===== config.mk =====
export PLATFORM = asap7
export DESIGN_NAME = rnn_seq_ctrl
export DESIGN_NICKNAME = d
export VERILOG_FILES = /design/src/rtl/rnn_seq_ctrl.sv
export SDC_FILE = /design/constraint.sdc
export NUM_CORES = 1
export LEC_CHECK = 0
export ABC_AREA = 0
export BUFFER_PORTS_ARGS = -buffer_cell BUFx3_ASAP7_75t_R
export CAP_MARGIN = 20
export CORE_ASPECT_RATIO = 2
export CORE_MARGIN = 1
export CORE_UTILIZATION = 56
export CORNER = TC
export DETAILED_ROUTE_END_ITERATION = 6
export GPL_ROUTABILITY_DRIVEN = 0
export PLACE_DENSITY = 0.84
export SLEW_MARGIN = 20
export SYNTH_ARGS = -nofsm -noshare
export SYNTH_HDL_FRONTEND = slang
export SYNTH_SLANG_ARGS = --single-unit

===== constraint.sdc =====
# times in ps, capacitances in fF
create_clock -name clk -period 1090 [get_ports clk]
set_input_delay 54.5 -clock clk [delete_from_list [all_inputs] [get_ports clk]]
set_output_delay 54.5 -clock clk [all_outputs]
set_load 2 [all_outputs]

===== src/rtl/rnn_seq_ctrl.sv =====
// rnn_seq_ctrl: sequences input words from a buffer to an RNN datapath.
// The controller waits for the RNN to request each word index, fetches it, presents it,
// then waits for the RNN result, with a per-state timeout that lands in a sticky ERR.
// Ports:
//   clk, rst_n          clock, async active-low reset
//   start, num_words    begin an inference of num_words words
//   mem_rd_en/addr/rdata  input buffer read port (1-cycle latency)
//   rnn_din_index       next index requested by the RNN
//   rnn_din, rnn_valid  word presented to the RNN
//   rnn_done, rnn_dout  RNN result strobe and data
//   result, result_valid, busy, timeout_err  status/result outputs
module rnn_seq_ctrl #(
    parameter logic [15:0] TIMEOUT_CYCLES = 16'd4096
) (
    input  logic        clk,
    input  logic        rst_n,
    input  logic        start,
    input  logic [7:0]  num_words,
    output logic        mem_rd_en,
    output logic [7:0]  mem_addr,
    input  logic [31:0] mem_rdata,
    input  logic [7:0]  rnn_din_index,
    output logic [31:0] rnn_din,
    output logic        rnn_valid,
    input  logic        rnn_done,
    input  logic [31:0] rnn_dout,
    output logic [31:0] result,
    output logic        result_valid,
    output logic        busy,
    output logic        timeout_err
);

    typedef enum logic [2:0] {
        IDLE,
        WAIT_IDX,
        FETCH,
        PRESENT,
        WAIT_DONE,
        ERR
    } state_t;

    state_t      state;
    state_t      state_nx;
    logic [7:0]  sent_cnt;
    logic [7:0]  sent_nx;
    logic [7:0]  num_lat;
    logic [15:0] tmo_cnt;
    logic        start_ok;
    logic        tmo_hit;
    logic        done_ok;

    assign start_ok = start && (num_words != 8'd0) &&
                      ((state == IDLE) || (state == ERR));
    assign sent_nx  = sent_cnt + 8'd1;
    // Fires on the cycle whose increment would reach the limit, so the
    // controller spends exactly TIMEOUT_CYCLES cycles in a waiting state.
    assign tmo_hit  = (tmo_cnt + 16'd1) == TIMEOUT_CYCLES;
    assign done_ok  = (state == WAIT_DONE) && rnn_done;

    always_comb begin
        state_nx = state;
        unique case (state)
            IDLE, ERR: begin
                if (start_ok) state_nx = WAIT_IDX;
            end
            WAIT_IDX: begin
                if (rnn_din_index == sent_cnt) state_nx = FETCH;
                else if (tmo_hit)              state_nx = ERR;
            end
            FETCH: state_nx = PRESENT;
            PRESENT: begin
                if (sent_nx == num_lat) state_nx = WAIT_DONE;
                else                    state_nx = WAIT_IDX;
            end
            WAIT_DONE: begin
                // A result arriving on the timeout cycle still counts.
                if (rnn_done)     state_nx = IDLE;
                else if (tmo_hit) state_nx = ERR;
            end
            default: state_nx = IDLE;
        endcase
    end

    assign mem_rd_en = (state == FETCH);
    assign mem_addr  = mem_rd_en ? sent_cnt : 8'd0;
    assign rnn_valid = (state == PRESENT);
    assign rnn_din   = rnn_valid ? mem_rdata : 32'd0;
    assign busy      = (state == WAIT_IDX) || (state == FETCH) ||
                       (state == PRESENT) || (state == WAIT_DONE);

    always_ff @(posedge clk or negedge rst_n) begin
        if (!rst_n) begin
            state        <= IDLE;
            sent_cnt     <= 8'd0;
            num_lat      <= 8'd0;
            tmo_cnt      <= 16'd0;
            timeout_err  <= 1'b0;
            result       <= 32'd0;
            result_valid <= 1'b0;
        end else begin
            state        <= state_nx;
            result_valid <= done_ok;
            if (start_ok) begin
                num_lat  <= num_words;
                sent_cnt <= 8'd0;
            end else if (state == PRESENT) begin
                sent_cnt <= sent_nx;
            end
            if (state_nx != state) begin
                tmo_cnt <= 16'd0;
            end else if ((state == WAIT_IDX) || (state == WAIT_DONE)) begin
                tmo_cnt <= tmo_cnt + 16'd1;
            end
            if (start_ok) begin
                timeout_err <= 1'b0;
            end else if ((state_nx == ERR) && (state != ERR)) begin
                timeout_err <= 1'b1;
            end
            if (done_ok) begin
                result <= rnn_dout;
            end
        end
    end

endmodule


Yosys cells after proc, flatten, opt, wreduce, memory -nomap -nowiden. Cells that the tools add are included.

Mux-type cells: 14. Eq/ne operators: 11. Reductions and logical operators: 15. Add/sub/neg operators: 2.

Operator list (number): 16-bit 2-to-1 mux (2); 32-bit 2-to-1 mux (1); 8-bit 2-to-1 mux (3); 16-bit by 1-bit adder with 16-bit output, second input constant (1); 16-bit by 13-bit == test with 1-bit output, second input constant (1); 8-bit == test (2); 3-bit 2-to-1 mux (5); 3-bit case mux with 5 select lines (1); 3-bit == test, second input constant (3); 8-bit by 1-bit adder with 8-bit output, second input constant (1); 8-bit nonzero test (1); 3-bit by 2-bit == test with 1-bit output, second input constant (2); 2-bit nonzero test (3); 1-bit logical OR (5); 1-bit logical AND (4); 3-bit by 1-bit == test with 1-bit output, second input constant (1); 3-bit logical NOT (1); 3-bit != test (1); 3-bit != test, second input constant (1); 1-bit 2-to-1 mux (2); 2-bit OR reduction (1).

Logic and storage cells: 49. Bits in registers: 69. Bits of input ports: 84.

Longest topological paths before layout. Gate-level depths: netlist of the first run.

Depth in word-level cells: 9. Gate-level depth with buffers: 10.

Worst setup path after synthesis of the first run. No wires, ideal clock.

Path kind: reg2reg. From: register tmo_cnt[3]. To: register tmo_cnt[15]. Cell stages (with the launch flop): 8. Period minus slack after synthesis: 378.1 ps. Path slack: 711.9 ps. Arrival time: 359.6 ps. Library setup time: 18.5 ps. Path through: DFFASRHQNx1 OR3x1 OR4x1 OR5x1 OR3x1 OR3x1 XOR2x2 AND2x4.

Word-level cells in the longest chain between the ends: 7.

Ends and longest elaborated chain: from (decl) (RTL line 47) `logic [15:0] tmo_cnt;`; from (signal assigned) (RTL line 112) `tmo_cnt <= tmo_cnt + 16'd1;`; 16-bit by 1-bit adder with 16-bit output (*) (RTL line 57, 112); 16-bit by 13-bit == test with 1-bit output (RTL line 57) `assign tmo_hit = (tmo_cnt + 16'd1) == TIMEOUT_CYCLES;`; 3-bit 2-to-1 mux (RTL line 68, 78); 3-bit 2-to-1 mux, on equally long branches (RTL line 77, 67); 3-bit case mux with 5 select lines (RTL line 62) `unique case (state)`; 3-bit != test (RTL line 109) `if (state_nx != state) begin`; 16-bit 2-to-1 mux or 2-bit nonzero test (tied branches).

Mark *: on every way between the ends. The rest lies on a longest branch, timed or not. The select of a mux whose other input is x is not followed. A chain may end at the register's enable or synchronous reset.

Final worst setup path of the first run.
From: register state[1]. To: register result[4].

Word-level cells in the longest chain between the ends: 2.

Ends and longest elaborated chain: from (decl) (RTL line 42) `state_t state;`; from (signal assigned) (RTL line 101) `state <= state_nx;`; 3-bit == test (RTL line 58) `assign done_ok = (state == WAIT_DONE) && rnn_done;`; 1-bit logical AND (RTL line 58); to (signal assigned) (RTL line 120) `result <= rnn_dout;`; to (decl) (RTL line 27) `output logic [31:0] result,`.

No other way between the ends.

==> results of run 1 <==
logic make-up after synthesis:
family | synth area share, %
AND/OR/NAND/NOR | 29.0
flip-flops | 45.1
buffers and inverters | 7.41
AO/OA/AOI/OAI | 9.85
XOR/XNOR | 8.59
other | 0.0754
through the flow:
stage	utilization [%]	worst slack [ps]	instances
CTS	76.1	609	728
detailed placement	74.3	614	712
global placement	74.3	620	712
global route	76.1	588	728
finish	76.1	606	728
floorplan	-	712	468
layer usage:
metal / routed length (um) / vias to the layer above
M1: - / 1651
M2: 380 / 2202
M3: 558 / 304
M4: 106 / 128
M5: 110 / 0
M6: 0 / 0
M7: 0 / -
cells in the final DEF, fill, tap and decap left out, types with 4 or more instances in the layout:
master,netlist,final
BUFx3,3,160
XOR2x2,23,23
AND2x2,69,69
XNOR2x2,7,7
INVx1,46,46
NAND2x1,11,11
OR3x1,21,21
AO21x1,41,41
OA21x2,7,7
OAI21x1,6,6
AND3x4,4,4
AND2x4,6,6
BUFx4,0,9
NOR2x1,15,15
OR2x2,7,7
OR5x1,5,5
OR4x1,10,10
AND3x1,13,13
DFFASRHQNx1,69,69
TIEHIx1,1,69
how the worst max path moves through the flow:
stage,slack (ps),startpoint,depth (start not counted),to
after global routing,588,state[1]$_DFF_PN0_,5,result[4]$_DFFE_PN0P_
final,606,state[1]$_DFF_PN0_,5,result[4]$_DFFE_PN0P_
after CTS,609,state[1]$_DFF_PN0_,5,result[4]$_DFFE_PN0P_
after floorplan,712,tmo_cnt[3]$_DFFE_PN0P_,7,tmo_cnt[15]$_DFFE_PN0P_
after detailed placement,614,state[1]$_DFF_PN0_,5,result[4]$_DFFE_PN0P_
after global placement,620,state[1]$_DFF_PN0_,5,result[28]$_DFFE_PN0P_
power by group through the flow:
stage | clock network [mW] | registers [mW] | logic, mW
floorplan | 0 | 0.0758 | 0.0590
global placement | 0 | 0.0768 | 0.0740
detailed placement | 0 | 0.0770 | 0.0745
CTS | 0.0539 | 0.0754 | 0.0748
global route | 0.0562 | 0.0760 | 0.0780
finish | 0.0534 | 0.0754 | 0.0748
synthesized netlist by cell type, types with 7 or more instances:
master	instances	area share, %
AND2x2	69	10
AND3x1	13	2.0
AO21x1	41	6.2
BUFx2	13	1.6
DFFASRHQNx1	69	45
INVx1	46	3.5
NAND2x1	11	1.7
NOR2x1	15	2.3
OA21x2	7	1.2
OR2x2	7	1.1
OR3x1	21	3.2
OR4x1	10	1.8
XNOR2x2	7	1.9
XOR2x2	23	6.4
area by class of cell:
cell class	instances	area, um^2
multi-input combinational	262	27.5
sequential	69	26.2
fill	544	24.4
timing repair buffer	160	14.0
tap	106	3.09
tie	69	3.02
inverter	46	2.01
clock buffer	11	1.30
clock inverter	5	0.510
flip-flops by register name, summed over array words and instances, names as in the netlist:
signal        flops
state             3
result_valid      1
sent_cnt          8
tmo_cnt          16
num_lat           8
timeout_err       1
result           32
==> flow_metrics.tcl, run 1 <==
set metrics [dict create \
    async_reset_ff_share_pct 100 \
    power_density_nw_per_um2 2620 \
    maxCapViolCount 0 \
    numCtsBuffers 9 \
    clockPowerShare_pct 26.2 \
    setup_viol 0 \
    post_route_cells_drive_above_1_share_pct 49.4 \
    wl_um 1160 \
    dp_hpwl_um 909 \
    avgSynthCellArea_um2 0.145 \
    rsz0062_at_grt "false" \
    clockBufferDepth 2 \
    die_y_um 16.4 \
    placed_cell_area_um2 75.8 \
    vias 4285 \
    ys.flop_type "DFFASRHQNx1" \
    r2r-end "result[4]$_DFFE_PN0P_" \
    crit_path_start_kind "flip-flop" \
    ys_seq_elements 69 \
    hp-class "primary input to flip-flop" \
    diodes 0 \
    grt_pass1_vias 4133 \
    ctsHoldBuffers 0 \
    grt_pass1_wl_um 1870 \
    fin_total_pwr_uw 204 \
    syn_inst 400 \
    intPower_uw 131 \
    grt_max_degree 70 \
    cts_tree "built" \
    m2_usage_pct 20.4 \
    crit_slowest_cell "INVx1" \
    p_sw_uw 72.3 \
    crit_type "flip-flop to flip-flop" \
    final_area_um2 77.6 \
    rr_worst_depth 5 \
    wl_per_cell_um 1.59 \
    reg2reg_from "state[1]$_DFF_PN0_" \
    mappedNetlistArea_um2 58.0 \
    critical-path-max-stage-delay_ps 149 \
    clkTransAtPathRegs_ps 23 \
    grt_use_m4_pct 2.32 \
    whs_endpoint "num_lat[6]$_DFFE_PN0P_" \
    min_path_cells 2 \
    fin_tns_setup_ps 0 \
    busiest_layer "M2" \
    hold_slack_ps 8.63 \
    area_growth_pct 33.7 \
    tightest_slew_ps 236 \
    path_cells "NAND2x1 -> OR3x1 -> INVx1 -> AND2x2 -> AO21x1" \
    start_util_pct 56.9 \
    synth_warnings 1 \
    path_max_fanout 33 \
    grt-ovfl-total 0 \
    hold_violations 0 \
    finalCritPeriodShare_pct 44.4 \
    cts_setup_buffers 0 \
    end_kind "flip-flop" \
    core-area_um2 102 \
    drc 0 \
    worstSkewPairLatency_ps 63 \
    status "completed" \
    drtAntennaViolNets 0 \
    dieArea_um2 151 \
    regToRegSetupSlack_ps 606 \
    grt.total_usage_pct 9.61 \
    vdd.ir_drop.worst_mv 0.798 \
    drt_iter0_drc 56 \
    relSlewSlack_pct 26.2 \
    slew_violations 0 \
    fmax_ghz 2.06 \
    clockRootBuffer "BUFx4" \
    viasPerCell 5.89 \
    cp_top_family "simple AND/OR/NAND/NOR gates" \
    fin_nets 701 \
    fp.dieW_um 9.20 \
    seqPwrFrac_pct 37.0 \
    synth-seq-area-share_pct 45.1 \
    power.share.switching_pct 35.5 \
    cp_data_required_time_ps 1148 \
    leakagePower_nw 66.2 \
    grtUsagem3_pct 19.0 \
    arrival_ps 542 \
    portBuffers 160 \
    io_pins 161 \
    h-tree-depth 3 \
    drt_first_pass_iters 4 \
    ys_types 37 \
    period_minus_slack_ps 484 \
    post_cts_resized 0 \
    cts_sinks 69 \
    p_comb_share_pct 36.7 \
    crit_buf_inv 1 \
    hold_start "num_words[6]" \
    finClkSkew_ps 4.19 \
    rows 53 \
]
No activity file was read; power rests on OpenSTA's default activity.
==> inputs of run 2 (changes only) <==
--- a/config.mk
+++ b/config.mk
@@ -10,11 +10,11 @@
 export CAP_MARGIN = 20
 export CORE_ASPECT_RATIO = 2
 export CORE_MARGIN = 1
-export CORE_UTILIZATION = 56
+export CORE_UTILIZATION = 52
 export CORNER = TC
 export DETAILED_ROUTE_END_ITERATION = 6
 export GPL_ROUTABILITY_DRIVEN = 0
-export PLACE_DENSITY = 0.84
+export PLACE_DENSITY = 0.79
 export SLEW_MARGIN = 20
 export SYNTH_ARGS = -nofsm -noshare
 export SYNTH_HDL_FRONTEND = slang
==> constraint.sdc (replaced) <==
# times in ps, capacitances in fF
create_clock -name clk -period 490 [get_ports clk]
set_input_delay 24.5 -clock clk [delete_from_list [all_inputs] [get_ports clk]]
set_output_delay 24.5 -clock clk [all_outputs]
set_load 2 [all_outputs]
==> flow_metrics.tcl, run 2 (same netlist as run 1, synthesis figures left out) <==
set metrics [dict create \
    regToRegSetupSlack_ps 73 \
    placed_cell_area_um2 76.2 \
    grt_pass1_wl_um 2020 \
    final_common_cell "BUFx3" \
    setup_viol 0 \
    fin_total_pwr_uw 453 \
    rr_worst_depth 7 \
    cts_sinks 69 \
    slew_violations 0 \
    hold_start "rnn_done" \
    hold_violations 0 \
    fp.dieW_um 9.47 \
    arrival_ps 474 \
    post_route_cells_drive_above_1_share_pct 53.1 \
    start_util_pct 52.8 \
    diodes 0 \
    drtAntennaViolNets 0 \
    wl_per_cell_um 1.60 \
    vdd.ir_drop.worst_mv 1.99 \
    portBuffers 160 \
    finClkSkew_ps 4.41 \
    hp-class "primary input to flip-flop" \
    period_minus_slack_ps 417 \
    crit_path_start_kind "flip-flop" \
    r2r-end "tmo_cnt[9]$_DFFE_PN0P_" \
    relSlewSlack_pct 32.8 \
    nFillCells 588 \
    reg_top3 "result (32), tmo_cnt (16)" \
    layout_common_cells "163 x BUFx3, 69 x AND2x2, 69 x DFFASRHQNx1, 69 x TIEHIx1, 47 x BUFx2" \
    largest_register "result" \
    end_kind "flip-flop" \
    dieArea_um2 160 \
    rsz0062_at_grt "false" \
    power_density_nw_per_um2 5570 \
    crit_type "flip-flop to flip-flop" \
    whs_endpoint "state[2]$_DFF_PN0_" \
    core-area_um2 110 \
    status "completed" \
    grt_pass1_vias 4453 \
    cp_data_required_time_ps 547 \
    min_path_cells 4 \
    reg2reg_from "sent_cnt[2]$_DFFE_PN0P_" \
    fin_tns_setup_ps 0 \
    cts_tree "built" \
    fmax_ghz 2.40 \
    rows 55 \
    path_max_fanout 16 \
    grt_max_degree 70 \
    numCtsBuffers 9 \
    dp_hpwl_um 920 \
    h-tree-depth 3 \
    cts_setup_buffers 0 \
    finalCritPeriodShare_pct 85.2 \
    clkTransAtPathRegs_ps 24 \
    final_area_um2 81.3 \
    largest_register_ffs 32 \
    clockRootBuffer "BUFx4" \
    worstSkewPairLatency_ps 63 \
    drt_iter0_drc 91 \
    drt_first_pass_iters 3 \
    grt.total_usage_pct 9.70 \
    wl_um 1250 \
    maxCapViolCount 0 \
    clockBufferDepth 2 \
    tightest_slew_ps 215 \
    grt-ovfl-total 0 \
    leakagePower_nw 69.8 \
    drc 0 \
    area_growth_pct 40.0 \
    viasPerCell 5.83 \
    io_pins 161 \
    vias 4558 \
    fin_nets 751 \
    die_y_um 16.9 \
]
-- run 2: metrics by stage --
step                setup slack (ps)  util, %  instances  hold WS (ps)
finish                          72.7     74.0        782          7.07
CTS                             75.7     74.0        782          4.54
detailed placement              81.8     69.4        719          48.9
global placement                84.7     69.4        719          48.7
global route                    62.3     74.0        782          4.16
floorplan                        112        -        468          3.34
-- run 2: critical path, cell delays in order, from the launching register on --
cell and delay [ps]:
DFFASRHQNx1 96, OR5x1 79, OA21x2 35, OR4x1 36
OR4x1 39, AO21x1 26, AND4x2 42, OA211x2 53
-- run 2: worst max-delay path by stage --
stage	from	endpoint	slack (ps)
4_1_cts	sent_cnt[2]$_DFFE_PN0P_	tmo_cnt[9]$_DFFE_PN0P_	76
6_report	sent_cnt[2]$_DFFE_PN0P_	tmo_cnt[9]$_DFFE_PN0P_	73
3_5_place_dp	sent_cnt[2]$_DFFE_PN0P_	tmo_cnt[9]$_DFFE_PN0P_	82
2_1_floorplan	tmo_cnt[3]$_DFFE_PN0P_	tmo_cnt[15]$_DFFE_PN0P_	112
3_3_place_gp	sent_cnt[2]$_DFFE_PN0P_	tmo_cnt[9]$_DFFE_PN0P_	85
5_1_grt	sent_cnt[2]$_DFFE_PN0P_	tmo_cnt[9]$_DFFE_PN0P_	62
-- run 2: power breakdown --
group          switching [mW]  leakage [nW]  internal, mW
Combinational          0.0801          57.0        0.0929
Sequential             0.0187          10.8         0.149
Clock                  0.0651          2.00        0.0466
-- run 2: repair_timing --
item / CTS / global route
hold buffers: 47 / 0
hold endpoints to repair: 63 / 0
resized for setup: 0 / 0
-- run 2: area by class of cell --
| type | instances | area (um^2) | area share (%) |
|---|---|---|---|
| Clock buffer | 10 | 1.09 | 1.35 |
| Clock inverter | 6 | 0.569 | 0.700 |
| Inverter | 46 | 2.01 | 2.48 |
| Multi-Input combinational cell | 262 | 27.5 | 33.9 |
| Sequential cell | 69 | 26.2 | 32.2 |
| Tap cell | 110 | 3.21 | 3.95 |
| Tie cell | 69 | 3.02 | 3.71 |
| Timing Repair Buffer | 210 | 17.7 | 21.8 |
-- run 2: layer usage --
metal | GRT usage [%] | wire [um] | share of wire [%] | vias up
M7 | 0 | 0 | 0 | -
M6 | 0 | 0 | 0 | 0
M5 | 4.88 | 109 | 8.7 | 0
M4 | 2.63 | 109 | 8.7 | 120
M3 | 19.6 | 616 | 49 | 321
M2 | 20.6 | 413 | 33 | 2365
M1 | - | - | - | 1752
==> inputs of run 3 (changes only) <==
--- a/config.mk
+++ b/config.mk
@@ -15,6 +15,7 @@
 export DETAILED_ROUTE_END_ITERATION = 6
 export GPL_ROUTABILITY_DRIVEN = 0
 export PLACE_DENSITY = 0.79
+export REMOVE_ABC_BUFFERS = 1
 export SLEW_MARGIN = 20
 export SYNTH_ARGS = -nofsm -noshare
 export SYNTH_HDL_FRONTEND = slang
==> flow_metrics.tcl, run 3 (same netlist as run 1, synthesis figures left out) <==
set metrics [dict create \
    grt_pass1_vias 4481 \
    largest_register_ffs 32 \
    post_route_cells_drive_above_1_share_pct 53.4 \
    dieArea_um2 160 \
    status "completed" \
    whs_endpoint "state[2]$_DFF_PN0_" \
    power_density_nw_per_um2 5770 \
    drtAntennaViolNets 0 \
    end_kind "flip-flop" \
    wl_m3_um 618 \
    wl_per_cell_um 1.62 \
    vdd.ir_drop.worst_mv 1.70 \
    area_growth_pct 42.0 \
    ctsHoldBuffers 47 \
    hold_start "rnn_done" \
    fmax_ghz 2.42 \
    drt_iter0_drc 124 \
    cts_setup_buffers 0 \
    clkTransAtPathRegs_ps 22 \
    grt.total_usage_pct 9.88 \
    grt-ovfl-total 0 \
    relSlewSlack_pct 31.2 \
    rsz0062_at_grt "false" \
    r2r-end "tmo_cnt[9]$_DFFE_PN0P_" \
    fp.dieW_um 9.47 \
    start_util_pct 52.8 \
    setup_viol 0 \
    vias 4549 \
    reg2reg_from "sent_cnt[2]$_DFFE_PN0P_" \
    final_common_cell "BUFx3" \
    crit_slowest_cell "DFFASRHQNx1" \
    layout_common_cells "162 x BUFx3, 69 x AND2x2, 69 x DFFASRHQNx1, 69 x TIEHIx1, 51 x BUFx2" \
    slew_violations 0 \
    hold_violations 0 \
    rr_worst_depth 7 \
    wl_m2_um 417 \
    fin_tns_setup_ps 0 \
    dp_hpwl_um 938 \
    crit_buf_inv 0 \
    tightest_slew_ps 220 \
    post_cts_resized 0 \
    cts_sinks 69 \
    arrival_ps 470 \
    worstSkewPairLatency_ps 62 \
    h-tree-depth 3 \
    core-area_um2 110 \
    fin_nets 755 \
    path_max_fanout 16 \
    io_pins 161 \
    maxCapViolCount 0 \
    path_common_cell "OR4x1" \
    path_cells "OR5x1 -> OA21x2 -> OR4x1 -> OR4x1 -> AO21x1 -> AND4x2 -> OA211x2" \
    reg_top3 "result (32), tmo_cnt (16)" \
    numCtsBuffers 9 \
    crit_path_start_kind "flip-flop" \
    finalCritPeriodShare_pct 84.5 \
    rows 55 \
    regToRegSetupSlack_ps 76 \
    wl_um 1270 \
    grt_pass1_wl_um 2040 \
    period_minus_slack_ps 414 \
    placed_cell_area_um2 76.1 \
    clockRootBuffer "BUFx4" \
    cts_tree "built" \
    hp-class "primary input to flip-flop" \
    drc 0 \
    dr_wl_m4_um 147 \
    portBuffers 160 \
    diodes 0 \
    final_area_um2 82.4 \
    cp_data_required_time_ps 546 \
    drt_first_pass_iters 3 \
    crit_type "flip-flop to flip-flop" \
    cp_top_family "simple AND/OR/NAND/NOR gates" \
    largest_register "result" \
    grt_max_degree 70 \
    min_path_cells 4 \
    die_y_um 16.9 \
    leakagePower_nw 71.5 \
    critical-path-max-stage-delay_ps 95 \
    viasPerCell 5.79 \
    finClkSkew_ps 3.75 \
    clockBufferDepth 2 \
]
## run 3: cell count changes in the layout (fill, tap and decap cells not counted), sizes merged
| cell | previous run | this run |
|---|---|---|
| INV | 52 | 47 |
| BUF | 220 | 229 |
## run 3: worst reg2reg max path, stage delays in order (launching register included)
cell	delay [ps]
DFFASRHQNx1	95
OR5x1	80
OA21x2	36
OR4x1	36
OR4x1	39
AO21x1	26
AND4x2	42
OA211x2	54
## run 3: through the flow
step	total power [mW]	util, %	worst slack (ps)	hold WS [ps]	std cells
final	0.476	75.0	76.0	7.58	786
after global routing	0.491	75.0	64.6	5.29	786
after floorplan	0.290	-	86.7	3.34	446
after CTS	0.474	74.3	76.2	5.60	781
after global placement	0.336	69.3	86.2	48.7	718
after detailed placement	0.338	69.3	82.7	49.0	718
## run 3: layout make-up
class	instances	area (um^2)
Multi-Input combinational cell	262	27.5
Fill cell	581	27.4
Sequential cell	69	26.2
Timing Repair Buffer	214	18.5
Tap cell	110	3.21
Tie cell	69	3.02
Inverter	46	2.01
Clock buffer	15	1.95
Clock inverter	1	0.0875
## run 3: how the worst max path moves through the flow
stage | start | endpoint | slack [ps] | cells past startpoint
finish | sent_cnt[2]$_DFFE_PN0P_ | tmo_cnt[9]$_DFFE_PN0P_ | 76 | 7
global route | sent_cnt[2]$_DFFE_PN0P_ | tmo_cnt[9]$_DFFE_PN0P_ | 65 | 7
CTS | sent_cnt[2]$_DFFE_PN0P_ | tmo_cnt[9]$_DFFE_PN0P_ | 76 | 7
detailed placement | sent_cnt[2]$_DFFE_PN0P_ | tmo_cnt[9]$_DFFE_PN0P_ | 83 | 7
global placement | sent_cnt[2]$_DFFE_PN0P_ | tmo_cnt[9]$_DFFE_PN0P_ | 86 | 7
floorplan | state[1]$_DFF_PN0_ | result[11]$_DFFE_PN0P_ | 87 | 5
## run 3: where the power goes
| group | internal [mW] | switching (mW) |
|---|---|---|
| clock network | 0.0749 | 0.0575 |
| registers | 0.149 | 0.0190 |
| logic | 0.0946 | 0.0806 |
| total | 0.319 | 0.157 |
## run 3: metal layers
metal | vias to the layer above | GRT usage [%] | part of all wire, %
M2 | 2322 | 19.9 | 33
M1 | 1760 | - | -
M5 | 0 | 4.29 | 6.9
M3 | 344 | 19.7 | 49
M6 | 0 | 0 | 0
M7 | - | 0 | 0
M4 | 123 | 4.96 | 12
